[config.mk]
export PLATFORM = ihp-sg13g2
export DESIGN_NAME = xz_input_conditioner
export DESIGN_NICKNAME = d
export VERILOG_FILES = /design/src/rtl/xz_cond_pkg.sv /design/src/rtl/xz_input_conditioner_debounce_ch.sv /design/src/rtl/xz_input_conditioner.sv
export SDC_FILE = /design/constraint.sdc
export NUM_CORES = 1
export LEC_CHECK = 0
export ABC_AREA = 1
export BUFFER_PORTS_ARGS = -buffer_cell sg13g2_buf_4
export CAP_MARGIN = 15
export CORE_AREA = 20 20 83 86
export DETAILED_ROUTE_END_ITERATION = 16
export DIE_AREA = 0 0 103 106
export GPL_TIMING_DRIVEN = 0
export MAX_ROUTING_LAYER = Metal4
export SYNTH_ARGS = -nofsm -noshare
export SYNTH_HDL_FRONTEND = slang
export SYNTH_SLANG_ARGS = --single-unit
[constraint.sdc]
create_clock -name clk -period 0.8 [get_ports clk]
set_clock_uncertainty 0.05 [all_clocks]
set_input_delay 0.08 -clock clk [delete_from_list [all_inputs] [get_ports clk]]
set_output_delay 0.08 -clock clk [all_outputs]
set_load 0.02 [all_outputs]
[src/rtl/xz_cond_pkg.sv]
// Shared definitions for the x/z input conditioner.
//   db_state_e          : per-channel debounce FSM state
//   SYNC_STAGES_DEF     : default synchronizer depth
//   DEBOUNCE_CYCLES_DEF : default number of qualifying samples
package xz_cond_pkg;

  typedef enum logic {
    STABLE = 1'b0,
    CHECK  = 1'b1
  } db_state_e;

  localparam int SYNC_STAGES_DEF     = 2;
  localparam int DEBOUNCE_CYCLES_DEF = 4;

endpackage

[src/rtl/xz_input_conditioner_debounce_ch.sv]
// One conditioner channel: synchronizer chain, debounce FSM with counter,
// registered output level and registered one-cycle change strobe.
// Ports:
//   clk    : clock, rising edge
//   rst    : asynchronous active-high reset
//   raw_i  : raw asynchronous input
//   lvl_o  : debounced, registered level
//   chg_o  : one-cycle pulse concurrent with a new lvl_o value
module debounce_ch
  import xz_cond_pkg::*;
#(
  parameter int SYNC_STAGES     = SYNC_STAGES_DEF,
  parameter int DEBOUNCE_CYCLES = DEBOUNCE_CYCLES_DEF,
  parameter int CNT_W           = $clog2(DEBOUNCE_CYCLES)
) (
  input  logic clk,
  input  logic rst,
  input  logic raw_i,
  output logic lvl_o,
  output logic chg_o
);

  localparam logic [CNT_W-1:0] CNT_LAST = CNT_W'(DEBOUNCE_CYCLES - 1);

  logic [SYNC_STAGES-1:0] sync_q;
  logic                   s;

  db_state_e              state_q, state_d;
  logic [CNT_W-1:0]       cnt_q, cnt_d;
  logic                   lvl_q, lvl_d;
  logic                   chg_q, chg_d;

  // Synchronizer: stage 0 captures the raw line, last stage is the clean sample.
  always_ff @(posedge clk or posedge rst) begin
    if (rst) begin
      sync_q <= '0;
    end else begin
      sync_q <= {sync_q[SYNC_STAGES-2:0], raw_i};
    end
  end

  assign s = sync_q[SYNC_STAGES-1];

  always_ff @(posedge clk or posedge rst) begin
    if (rst) begin
      state_q <= STABLE;
      cnt_q   <= '0;
      lvl_q   <= 1'b0;
      chg_q   <= 1'b0;
    end else begin
      state_q <= state_d;
      cnt_q   <= cnt_d;
      lvl_q   <= lvl_d;
      chg_q   <= chg_d;
    end
  end

  // cnt counts consecutive samples disagreeing with the output; any agreeing
  // sample drops back to STABLE so a bounce restarts qualification from zero.
  always_comb begin
    state_d = state_q;
    cnt_d   = cnt_q;
    lvl_d   = lvl_q;
    chg_d   = 1'b0;
    case (state_q)
      STABLE: begin
        if (s != lvl_q) begin
          state_d = CHECK;
          cnt_d   = CNT_W'(1);
        end
      end
      CHECK: begin
        if (s == lvl_q) begin
          state_d = STABLE;
          cnt_d   = '0;
        end else if (cnt_q == CNT_LAST) begin
          lvl_d   = s;
          chg_d   = 1'b1;
          state_d = STABLE;
          cnt_d   = '0;
        end else begin
          cnt_d = cnt_q + CNT_W'(1);
        end
      end
      default: begin
        state_d = STABLE;
        cnt_d   = '0;
      end
    endcase
  end

  assign lvl_o = lvl_q;
  assign chg_o = chg_q;

endmodule

[src/rtl/xz_input_conditioner.sv]
// Two-channel synchronizer/debouncer ahead of the x/z sequence FSM.
// Ports:
//   clk          : clock, rising edge
//   rst          : asynchronous active-high reset
//   x_raw, z_raw : raw asynchronous inputs
//   x, z         : debounced registered levels
//   x_chg, z_chg : one-cycle strobes concurrent with a new x / z value
module xz_input_conditioner
  import xz_cond_pkg::*;
#(
  parameter  int SYNC_STAGES     = SYNC_STAGES_DEF,
  parameter  int DEBOUNCE_CYCLES = DEBOUNCE_CYCLES_DEF,
  localparam int CNT_W           = $clog2(DEBOUNCE_CYCLES)
) (
  input  logic clk,
  input  logic rst,
  input  logic x_raw,
  input  logic z_raw,
  output logic x,
  output logic z,
  output logic x_chg,
  output logic z_chg
);

  if (SYNC_STAGES < 2 || DEBOUNCE_CYCLES < 2) begin : g_param_chk
    $error("xz_input_conditioner: SYNC_STAGES and DEBOUNCE_CYCLES must be >= 2");
  end

  debounce_ch #(
    .SYNC_STAGES    (SYNC_STAGES),
    .DEBOUNCE_CYCLES(DEBOUNCE_CYCLES),
    .CNT_W          (CNT_W)
  ) u_x_ch (
    .clk  (clk),
    .rst  (rst),
    .raw_i(x_raw),
    .lvl_o(x),
    .chg_o(x_chg)
  );

  debounce_ch #(
    .SYNC_STAGES    (SYNC_STAGES),
    .DEBOUNCE_CYCLES(DEBOUNCE_CYCLES),
    .CNT_W          (CNT_W)
  ) u_z_ch (
    .clk  (clk),
    .rst  (rst),
    .raw_i(z_raw),
    .lvl_o(z),
    .chg_o(z_chg)
  );

endmodule

### Word level (Yosys, flattened, before mapping)

Cells that the tools add are included.

| storage, ports and cells | value |
|---|---|
| word-level logic and storage cells | 48 |
| register bits | 14 |
| output and inout bits | 4 |
| bits of input ports | 4 |

| cells by class | value |
|---|---|
| add/subtract/negate cells | 2 |
| reduce and logical (&&, ||, !) cells | 2 |
| bitwise gates (word level) | 4 |
| eq/ne operators | 8 |
| multiplexer cells | 22 |

Operators by type and width:

| operator | count |
|---|---|
| 2-to-1 mux 1 bit | 12 |
| 2-to-1 mux 2 bit | 6 |
| one-hot mux 2 bit (2 select lines) | 2 |
| AND reduction 3 bit | 2 |
| adder 2 x 1 -> 2 bit (second input constant) | 2 |
| equality test 2 bit (second input constant) | 2 |
| != test 2 x 1 -> 1 bit (second input constant) | 2 |
| NOT 1 bit | 4 |
| one-hot mux 1 bit (2 select lines) | 2 |
| equality test 1 bit | 2 |
| != test 1 bit | 2 |

### Logic depth before layout (Yosys ltp)

Gate-level depths: netlist of the first run.

| depth | value |
|---|---|
| depth after elaboration | 4 |
| depth in mapped cells | 5 |
| mapped depth without buffers | 5 |

### Hierarchy

From an unflattened synthesis of the first run, not the netlist that was laid out.

| second synthesis, totals | value |
|---|---|
| cell total of the unflattened synthesis | 50 |
| area, all modules | 997.9 um^2 |

Modules (own cells, without submodules):

| module | times used | sequential area each (um^2) | area an instance (um^2) | cells each |
|---|---|---|---|---|
| debounce_ch | 2 | 342.9 | 499.0 | 25 |

### Worst setup path after synthesis of the first run

OpenSTA, ideal clock, no wires.

| timing path | value |
|---|---|
| path kind | reg-to-reg |
| from | register u_z_ch.lvl_q (netlist: u_z_ch.lvl_o) |
| to | register u_z_ch.cnt_q[1] |
| setup time | 0.119 ns |
| stages on the path, launching flop included | 4 |
| path slack | 0.090 ns |
| clock period less this slack | 0.710 ns |
| buffers on the path | 0 |
| data required time | 0.631 ns |
| arrival time | 0.541 ns |
| path through | dfrbpq_1 -> xnor2_1 -> nand3_1 -> nand2_1 |

| between the ends | value |
|---|---|
| word-level cells in the longest chain between the ends | 3 |
| elaborated cells on any way between the ends | 5 |
| those cells by class | eq/ne: 3; mux: 2 |

Ends and longest elaborated chain:

| element | RTL line | text |
|---|---|---|
| start, declared | xz_input_conditioner_debounce_ch.sv:30 | `logic lvl_q, lvl_d;` |
| start signal, assigned | xz_input_conditioner_debounce_ch.sv:53 | `lvl_q <= lvl_d;` |
| equality test 1 bit | xz_input_conditioner_debounce_ch.sv:73 | `if (s == lvl_q) begin` |
| 2-to-1 mux 2 bit | xz_input_conditioner_debounce_ch.sv:73 |  |
| one-hot mux 2 bit (2 select lines) | xz_input_conditioner_debounce_ch.sv:65 | `case (state_q)` |
| end signal, assigned | xz_input_conditioner_debounce_ch.sv:52 | `cnt_q <= cnt_d;` |
| end, declared | xz_input_conditioner_debounce_ch.sv:29 | `logic [CNT_W-1:0] cnt_q, cnt_d;` |

Parallel ways exist; a longest one is shown, timed or not.
A chain may end at the register's enable or synchronous reset.

### Worst setup path after layout of the first run

| timing path | value |
|---|---|
| from | register u_x_ch.lvl_q (netlist: u_x_ch.lvl_o) |
| to | register u_x_ch.cnt_q[1] |

| between the ends | value |
|---|---|
| word-level cells in the longest chain between the ends | 3 |
| elaborated cells on any way between the ends | 5 |
| those cells by class | eq/ne: 3; mux: 2 |

Ends and longest elaborated chain:

| element | RTL line |
|---|---|
| start, declared | xz_input_conditioner_debounce_ch.sv:30 |
| start signal, assigned | xz_input_conditioner_debounce_ch.sv:53 |
| equality test 1 bit | xz_input_conditioner_debounce_ch.sv:73 |
| 2-to-1 mux 2 bit | xz_input_conditioner_debounce_ch.sv:73 |
| one-hot mux 2 bit (2 select lines) | xz_input_conditioner_debounce_ch.sv:65 |
| end signal, assigned | xz_input_conditioner_debounce_ch.sv:52 |
| end, declared | xz_input_conditioner_debounce_ch.sv:29 |

Parallel ways exist; a longest one is shown, timed or not.

==> summary.txt, run 1 <==
Outcome
  – Status: completed

Power
  – Pwr Total: ~1.9 mW
  – Lkg Pwr: between 150 and 200 nW
  – Clock Power Share: 10.4%
  – Maximum VDD drop: roughly 6.7 mV
  – P_int: ~1.5 mW
  – Sw Ratio: 22.9%
  – P_sw: roughly 0.44 mW
  – Seq pwr share: ~68%
  – Logic gate share of total power: a little over a fifth
  – Power per cell area: approximately 1600 nW/µm²

CTS
  – CTS tree: done
  – Total CTS buffers: 3
  – Clock Latency Late Sink: 0.17 ns
  – Clk slew on worst S/H paths: approximately 0.070 ns
  – Clk root buf: buf_2
  – # resized after CTS: 0
  – CTS sink count: 14
  – CTS Buffer Depth: 2
  – H-tree lvl count: 1

Worst hold path
  – HP Class: flip-flop to flip-flop
  – Worst hold path depth: 0

Floorplan
  – Die W: between 100 and 150 µm
  – Starting density of the core: 26.5%
  – IO Pins: 8
  – Die area: around 11000 µm²
  – Chip height: approximately 110 µm
  – Site Rows: 16
  – Core footprint: 3770 µm²
  – N_taps: 0

Critical path
  – Crit path max fanout: 4
  – Startpoint types: flip-flop
  – CP peak stage delay: around 0.24 ns
  – Cell family with most CP delay: flip-flops
  – Setup CP Type: flip-flop to flip-flop
  – CP endpoint kind: flip-flop
  – Req. time, crit path: roughly 0.8 ns
  – R2R cell count: 3
  – Worst Path Arrival: between 0.7 and 0.8 ns
  – Critical path depth in cells: 3
  – Slowest CP cell: dfrbpq_1
  – WP buf/inv: 0
  – Crit-path cells: xnor2_1 > nand3_1 > nand2_1

Drt
  – Initial DRT Pass Iterations: 4
  – DRC: 0
  – Starting DRT DRC Count: 18
  – Via/cell ratio: about 5.5
  – ANT nets after route: 0
  – Routed length per instance: 18.1 µm
  – Final WL: 1210 µm
  – Routed vias: ~370

STA
  – Post-Route Setup TNS: 0 ns
  – RSZ-0062 raised after global routing: false
  – Hold Vio Cnt, Final: 0
  – Final Max Tran Viols: 0
  – Min Tclk post-route: 0.713 ns
  – Setup violators final: 0
  – Worst slew pin tran: 0.230 ns
  – Slew Limit Headroom: between 90 and 100%
  – Tcrit/Tclk final: 89.1%
  – Max-fanout violation count: 0
  – FMAX: roughly 1.4 GHz

Yosys
  – Gate Count Post-Synth: 52
  – Cell area after synthesis: ~1000 µm²
  – FF+latch count, synth: 14
  – Post-synthesis cell type count: 12
  – Post-Syn Nets: 56
  – Post-synthesis sequential area ratio: around two thirds
  – Mean Syn Cell Area: about 19 µm²
  – YS warnings: 1

Finish
  – Most common cell after layout, fill and taps aside: dfrbpq_1
  – Filler cell count: around 250
  – Multi-input logic area: between 200 and 300 µm²
  – Number of antenna diodes: 0
  – Most frequent cells in the layout: 14 x dfrbpq_1, 10 x inv_1, 8 x nand2_1
  – Sequential cell area: 686 µm²
  – Share of cells above drive strength 1: 17.9%
  – Final Non-Filler Cells: 67
  – Area Overhead vs Synth: 18.5%
  – Net count reported at finish: 73

Global routing
  – Most Crowded Layer GR: Metal2
  – Tot GR Track Use: 2.52%
  – Vias in the first global route: 373
  – Grt Metal4 use: 0%
  – Metal2 usage: 3.59%
  – Largest net degree at the start of global routing: 9
  – Grt Metal3 use: about 3.6%
  – Initial antenna violation count: 0
  – First-pass GRT wire length: 2090 µm
  – Grt total ovfl: 0

Placement
  – GPL Wtd Cong: around 0.60
  – Hpwl dp: roughly 960 µm
  – Inst Count DP: ~60
  – PortBufs: 7

Flow run
  – Max Cap Viol: 0
==> kinds of logic (layout without fill, tap and decap cells) <==
group | after synthesis | after routing | share of synthesized area (%)
AO/OA/AOI/OAI | 7 | 7 | 6.35
XOR/XNOR | 4 | 4 | 5.81
buffers and inverters | 10 | 25 | 5.44
flip-flops | 14 | 14 | 68.6
AND/OR/NAND/NOR | 17 | 17 | 13.8
==> timing repair <==
action,4_1_cts,5_1_grt
endpoints found under the setup margin,0,1
setup buffers,0,1
hold endpoints to repair,2,0
hold buffers,2,0
==> sequential cells by signal, summed over array words and instances, names as in the netlist <==
register / flops
u_x_ch.chg_o: 1
u_x_ch.lvl_o: 1
u_z_ch.sync_q: 2
u_x_ch.sync_q: 2
u_x_ch.cnt_q: 2
u_z_ch.lvl_o: 1
u_z_ch.cnt_q: 2
u_z_ch.state_q: 1
u_x_ch.state_q: 1
u_z_ch.chg_o: 1
==> area by class of cell <==
type,count,area share [%]
Multi-Input combinational cell,28,21.9
Clock buffer,3,2.30
Timing Repair Buffer,12,13.3
Sequential cell,14,57.9
Inverter,10,4.59
==> synthesized netlist by cell type <==
library cell  instances  area [µm²]
dfrbpq_1             14         686
inv_1                10        54.4
nand2_1               8        58.1
a21oi_1               5        45.4
nand3_1               4        36.3
nor2_1                2        14.5
o21ai_1               2        18.1
xnor2_1               2        29.0
xor2_1                2        29.0
nand2b_1              1        9.07
nor2_2                1        10.9
nor2b_1               1        9.07
==> stage by stage <==
stage | util, % | setup slack (ns) | instance area (µm²) | hold WS [ns]
2_1_floorplan | - | 0.0901 | 1000 | 0.0622
3_3_place_gp | 29.2 | 0.106 | 1100 | 0.122
3_5_place_dp | 29.6 | 0.0851 | 1120 | 0.123
4_1_cts | 31.2 | 0.0608 | 1180 | 0.157
5_1_grt | 31.4 | 0.0220 | 1180 | 0.159
6_report | 31.4 | 0.0873 | 1180 | 0.155
==> final timing paths <==
kind / start / end / slack [ns]
min reg2reg: u_z_ch.sync_q[0] / u_z_ch.sync_q[1] / 0.15
max: u_x_ch.lvl_o / u_x_ch.cnt_q[1] / 0.09
max reg2reg: u_x_ch.lvl_o / u_x_ch.cnt_q[1] / 0.09
max in group asynchronous: rst / u_x_ch.chg_o / 0.36
min: u_z_ch.sync_q[0] / u_z_ch.sync_q[1] / 0.15
min in group asynchronous: rst / u_z_ch.state_q / 0.25
==> power by group through the flow <==
stage | sequential (mW) | clock [mW] | combinational (mW)
floorplan | 1.32 | 0 | 0.242
global placement | 1.31 | 0 | 0.376
detailed placement | 1.31 | 0 | 0.391
CTS | 1.30 | 0.205 | 0.399
global route | 1.31 | 0.233 | 0.472
finish | 1.29 | 0.199 | 0.413
==> routing by layer <==
layer | vias to the layer above | part of all wire (%) | wire length [µm]
Metal5 | - | 0 | 0
Metal4 | 0 | 0.66 | 8
Metal3 | 2 | 53 | 641
Metal2 | 163 | 46 | 564
Metal1 | 201 | - | -
No activity file was read; power rests on OpenSTA's default activity.
==> run 2: changes to the inputs <==
--- a/config.mk
+++ b/config.mk
@@ -13,6 +13,7 @@
 export DIE_AREA = 0 0 103 106
 export GPL_TIMING_DRIVEN = 0
 export MAX_ROUTING_LAYER = Metal4
+export PLACE_DENSITY = 0.43
 export SYNTH_ARGS = -nofsm -noshare
 export SYNTH_HDL_FRONTEND = slang
 export SYNTH_SLANG_ARGS = --single-unit
==> run 2 against run 1 <==
Clock-buffer cell count unchanged; hold slack worse by 0.0011 ns; register-to-register slack about the same; die area unchanged; first-iteration DRC count down 28%; largest power group unchanged; critical endpoint is now u_z_ch.cnt_q[1]; combinational power up 2%; power up 0.56%; final cell count up 3.0%; critical path depth unchanged.
==> summary.txt, run 2 (synthesized netlist as in run 1, its figures left out) <==
Finish
  – Net count reported at finish: 75
  – Share of cells above drive strength 1: about 17%
  – Most common cell after layout, fill and taps aside: dfrbpq_1
  – Number of antenna diodes: 0
  – Most frequent cells in the layout: 13 x dfrbpq_1, 10 x inv_1, 8 x nand2_1
  – Design area: 1200 µm²
  – Area Overhead vs Synth: 20.0%
  – Final core occ: around a third

STA
  – Slew Limit Headroom: 91.3%
  – Max-fanout violation count: 0
  – Worst hold slack: 0.153 ns
  – Worst slew pin tran: 0.217 ns
  – Post-Route Setup TNS: 0 ns
  – FMAX: 1.39 GHz
  – Min Tclk post-route: between 0.7 and 0.8 ns
  – Setup violators final: 0
  – Hold Vio Cnt, Final: 0
  – Tcrit/Tclk final: between 90% and 100%
  – Final Max Tran Viols: 0
  – RSZ-0062 raised after global routing: false

Drt
  – ANT nets after route: 0
  – Starting DRT DRC Count: 13
  – Routed Metal3 length: around 660 µm
  – Final WL: approximately 1300 µm
  – Routed length per instance: roughly 18 µm
  – Routed vias: 356
  – Wl on Metal2: a little under 600 µm
  – DRC: 0
  – Routed wl Metal4: roughly 15 µm
  – Via/cell ratio: 5.16
  – Initial DRT Pass Iterations: 3
  – Max Used Layer: Metal4

Global routing
  – Tot GR Track Use: 2.41%
  – Initial antenna violation count: 0
  – Grt total ovfl: 0
  – Largest net degree at the start of global routing: 9
  – First-pass GRT wire length: about 1900 µm
  – Vias in the first global route: between 300 and 400

Placement
  – PortBufs: 7
  – GPL Wtd Cong: around 0.59
  – Post-placement cell area: around 1100 µm²
  – Hpwl dp: 956 µm

CTS
  – CTS sink count: 14
  – Total CTS buffers: 3
  – CTS Buffer Depth: 2
  – Clk root buf: buf_2
  – Clk slew on worst S/H paths: about 0.07 ns
  – H-tree lvl count: 1
  – CTS tree: done
  – Clock Latency Late Sink: roughly 0.17 ns

Flow run
  – Max Cap Viol: 0

Critical path
  – Reg-to-reg slack, setup: approximately 0.078 ns
  – Setup CP Type: flip-flop to flip-flop
  – Worst Path Arrival: between 0.7 and 0.8 ns
  – Startpoint types: flip-flop
  – Worst R2R End: u_z_ch.cnt_q[1]
  – Crit path max fanout: 4
  – RR Startpoint: u_z_ch.lvl_o
  – R2R cell count: 3
  – CP endpoint kind: flip-flop
  – Req. time, crit path: roughly 0.80 ns

Power
  – Power per cell area: approximately 1600 nW/µm²
  – Pwr Total: about 1.9 mW
  – Maximum VDD drop: between 9 and 10 mV
  – Lkg Pwr: ~170 nW

Worst hold path
  – Worst hold path depth: 0
  – Hold path start: u_z_ch.sync_q[0]
  – Hold Path End: u_z_ch.sync_q[1]
  – HP Class: flip-flop to flip-flop

Floorplan
  – Die W: 103 µm
  – IO Pins: 8
  – Chip height: 106 µm
  – Site Rows: 16
  – Starting density of the core: a little over a quarter
  – Core footprint: between 3000 and 4000 µm²
  – N_taps: 0
  – Die area: about 11000 µm²

Outcome
  – Status: completed
[run 2: final cells by class]
type | count | area [µm²]
flip-flops and latches | 14 | 688
repair buffers | 14 | 171
clock buffers | 3 | 27.2
multi-input cells | 28 | 259
fillers | 246 | 2570
inverters | 10 | 54.4
[run 2: power by group]
group | total, mW | switching [mW] | internal [mW]
clock network | 0.200 | 0.124 | 0.0754
registers | 1.30 | 0.0910 | 1.21
logic | 0.420 | 0.219 | 0.201
[run 2: timing repair]
| action | in CTS | in global routing |
|---|---|---|
| gates resized for setup | 0 | 1 |
| hold endpoints to repair | 2 | 0 |
| setup endpoints to repair | 0 | 2 |
| hold buffers | 2 | 0 |
| setup buffers | 0 | 3 |
[run 2: per-layer routing]
metal	vias up	GRT usage [%]
Metal1	205	-
Metal2	147	3.40
Metal3	4	3.42
Metal4	0	0
Metal5	-	-
[run 2: worst max-delay path by stage]
stage / start / end / slack, ns / cells past startpoint
after floorplan: u_z_ch.lvl_o / u_z_ch.cnt_q[1] / 0.09 / 3
after global placement: rst / u_z_ch.cnt_q[1] / 0.08 / 2
after detailed placement: u_z_ch.lvl_o / u_z_ch.cnt_q[1] / 0.08 / 3
after CTS: u_z_ch.lvl_o / u_z_ch.cnt_q[1] / 0.05 / 3
after global routing: u_z_ch.lvl_o / u_z_ch.cnt_q[1] / 0.02 / 3
final: u_z_ch.lvl_o / u_z_ch.cnt_q[1] / 0.08 / 3
[run 2: worst max-delay path, stage by stage (launching register included)]
cell	delay [ns]
dfrbpq_1	0.24
xnor2_1	0.16
nand3_1	0.10
nand2_1	0.05
[run 2: through the flow]
stage / worst slack [ns] / cells
finish: 0.0782 / 69
global route: 0.0187 / 69
CTS: 0.0491 / 66
detailed placement: 0.0764 / 61
global placement: 0.0838 / 59
floorplan: 0.0901 / 52
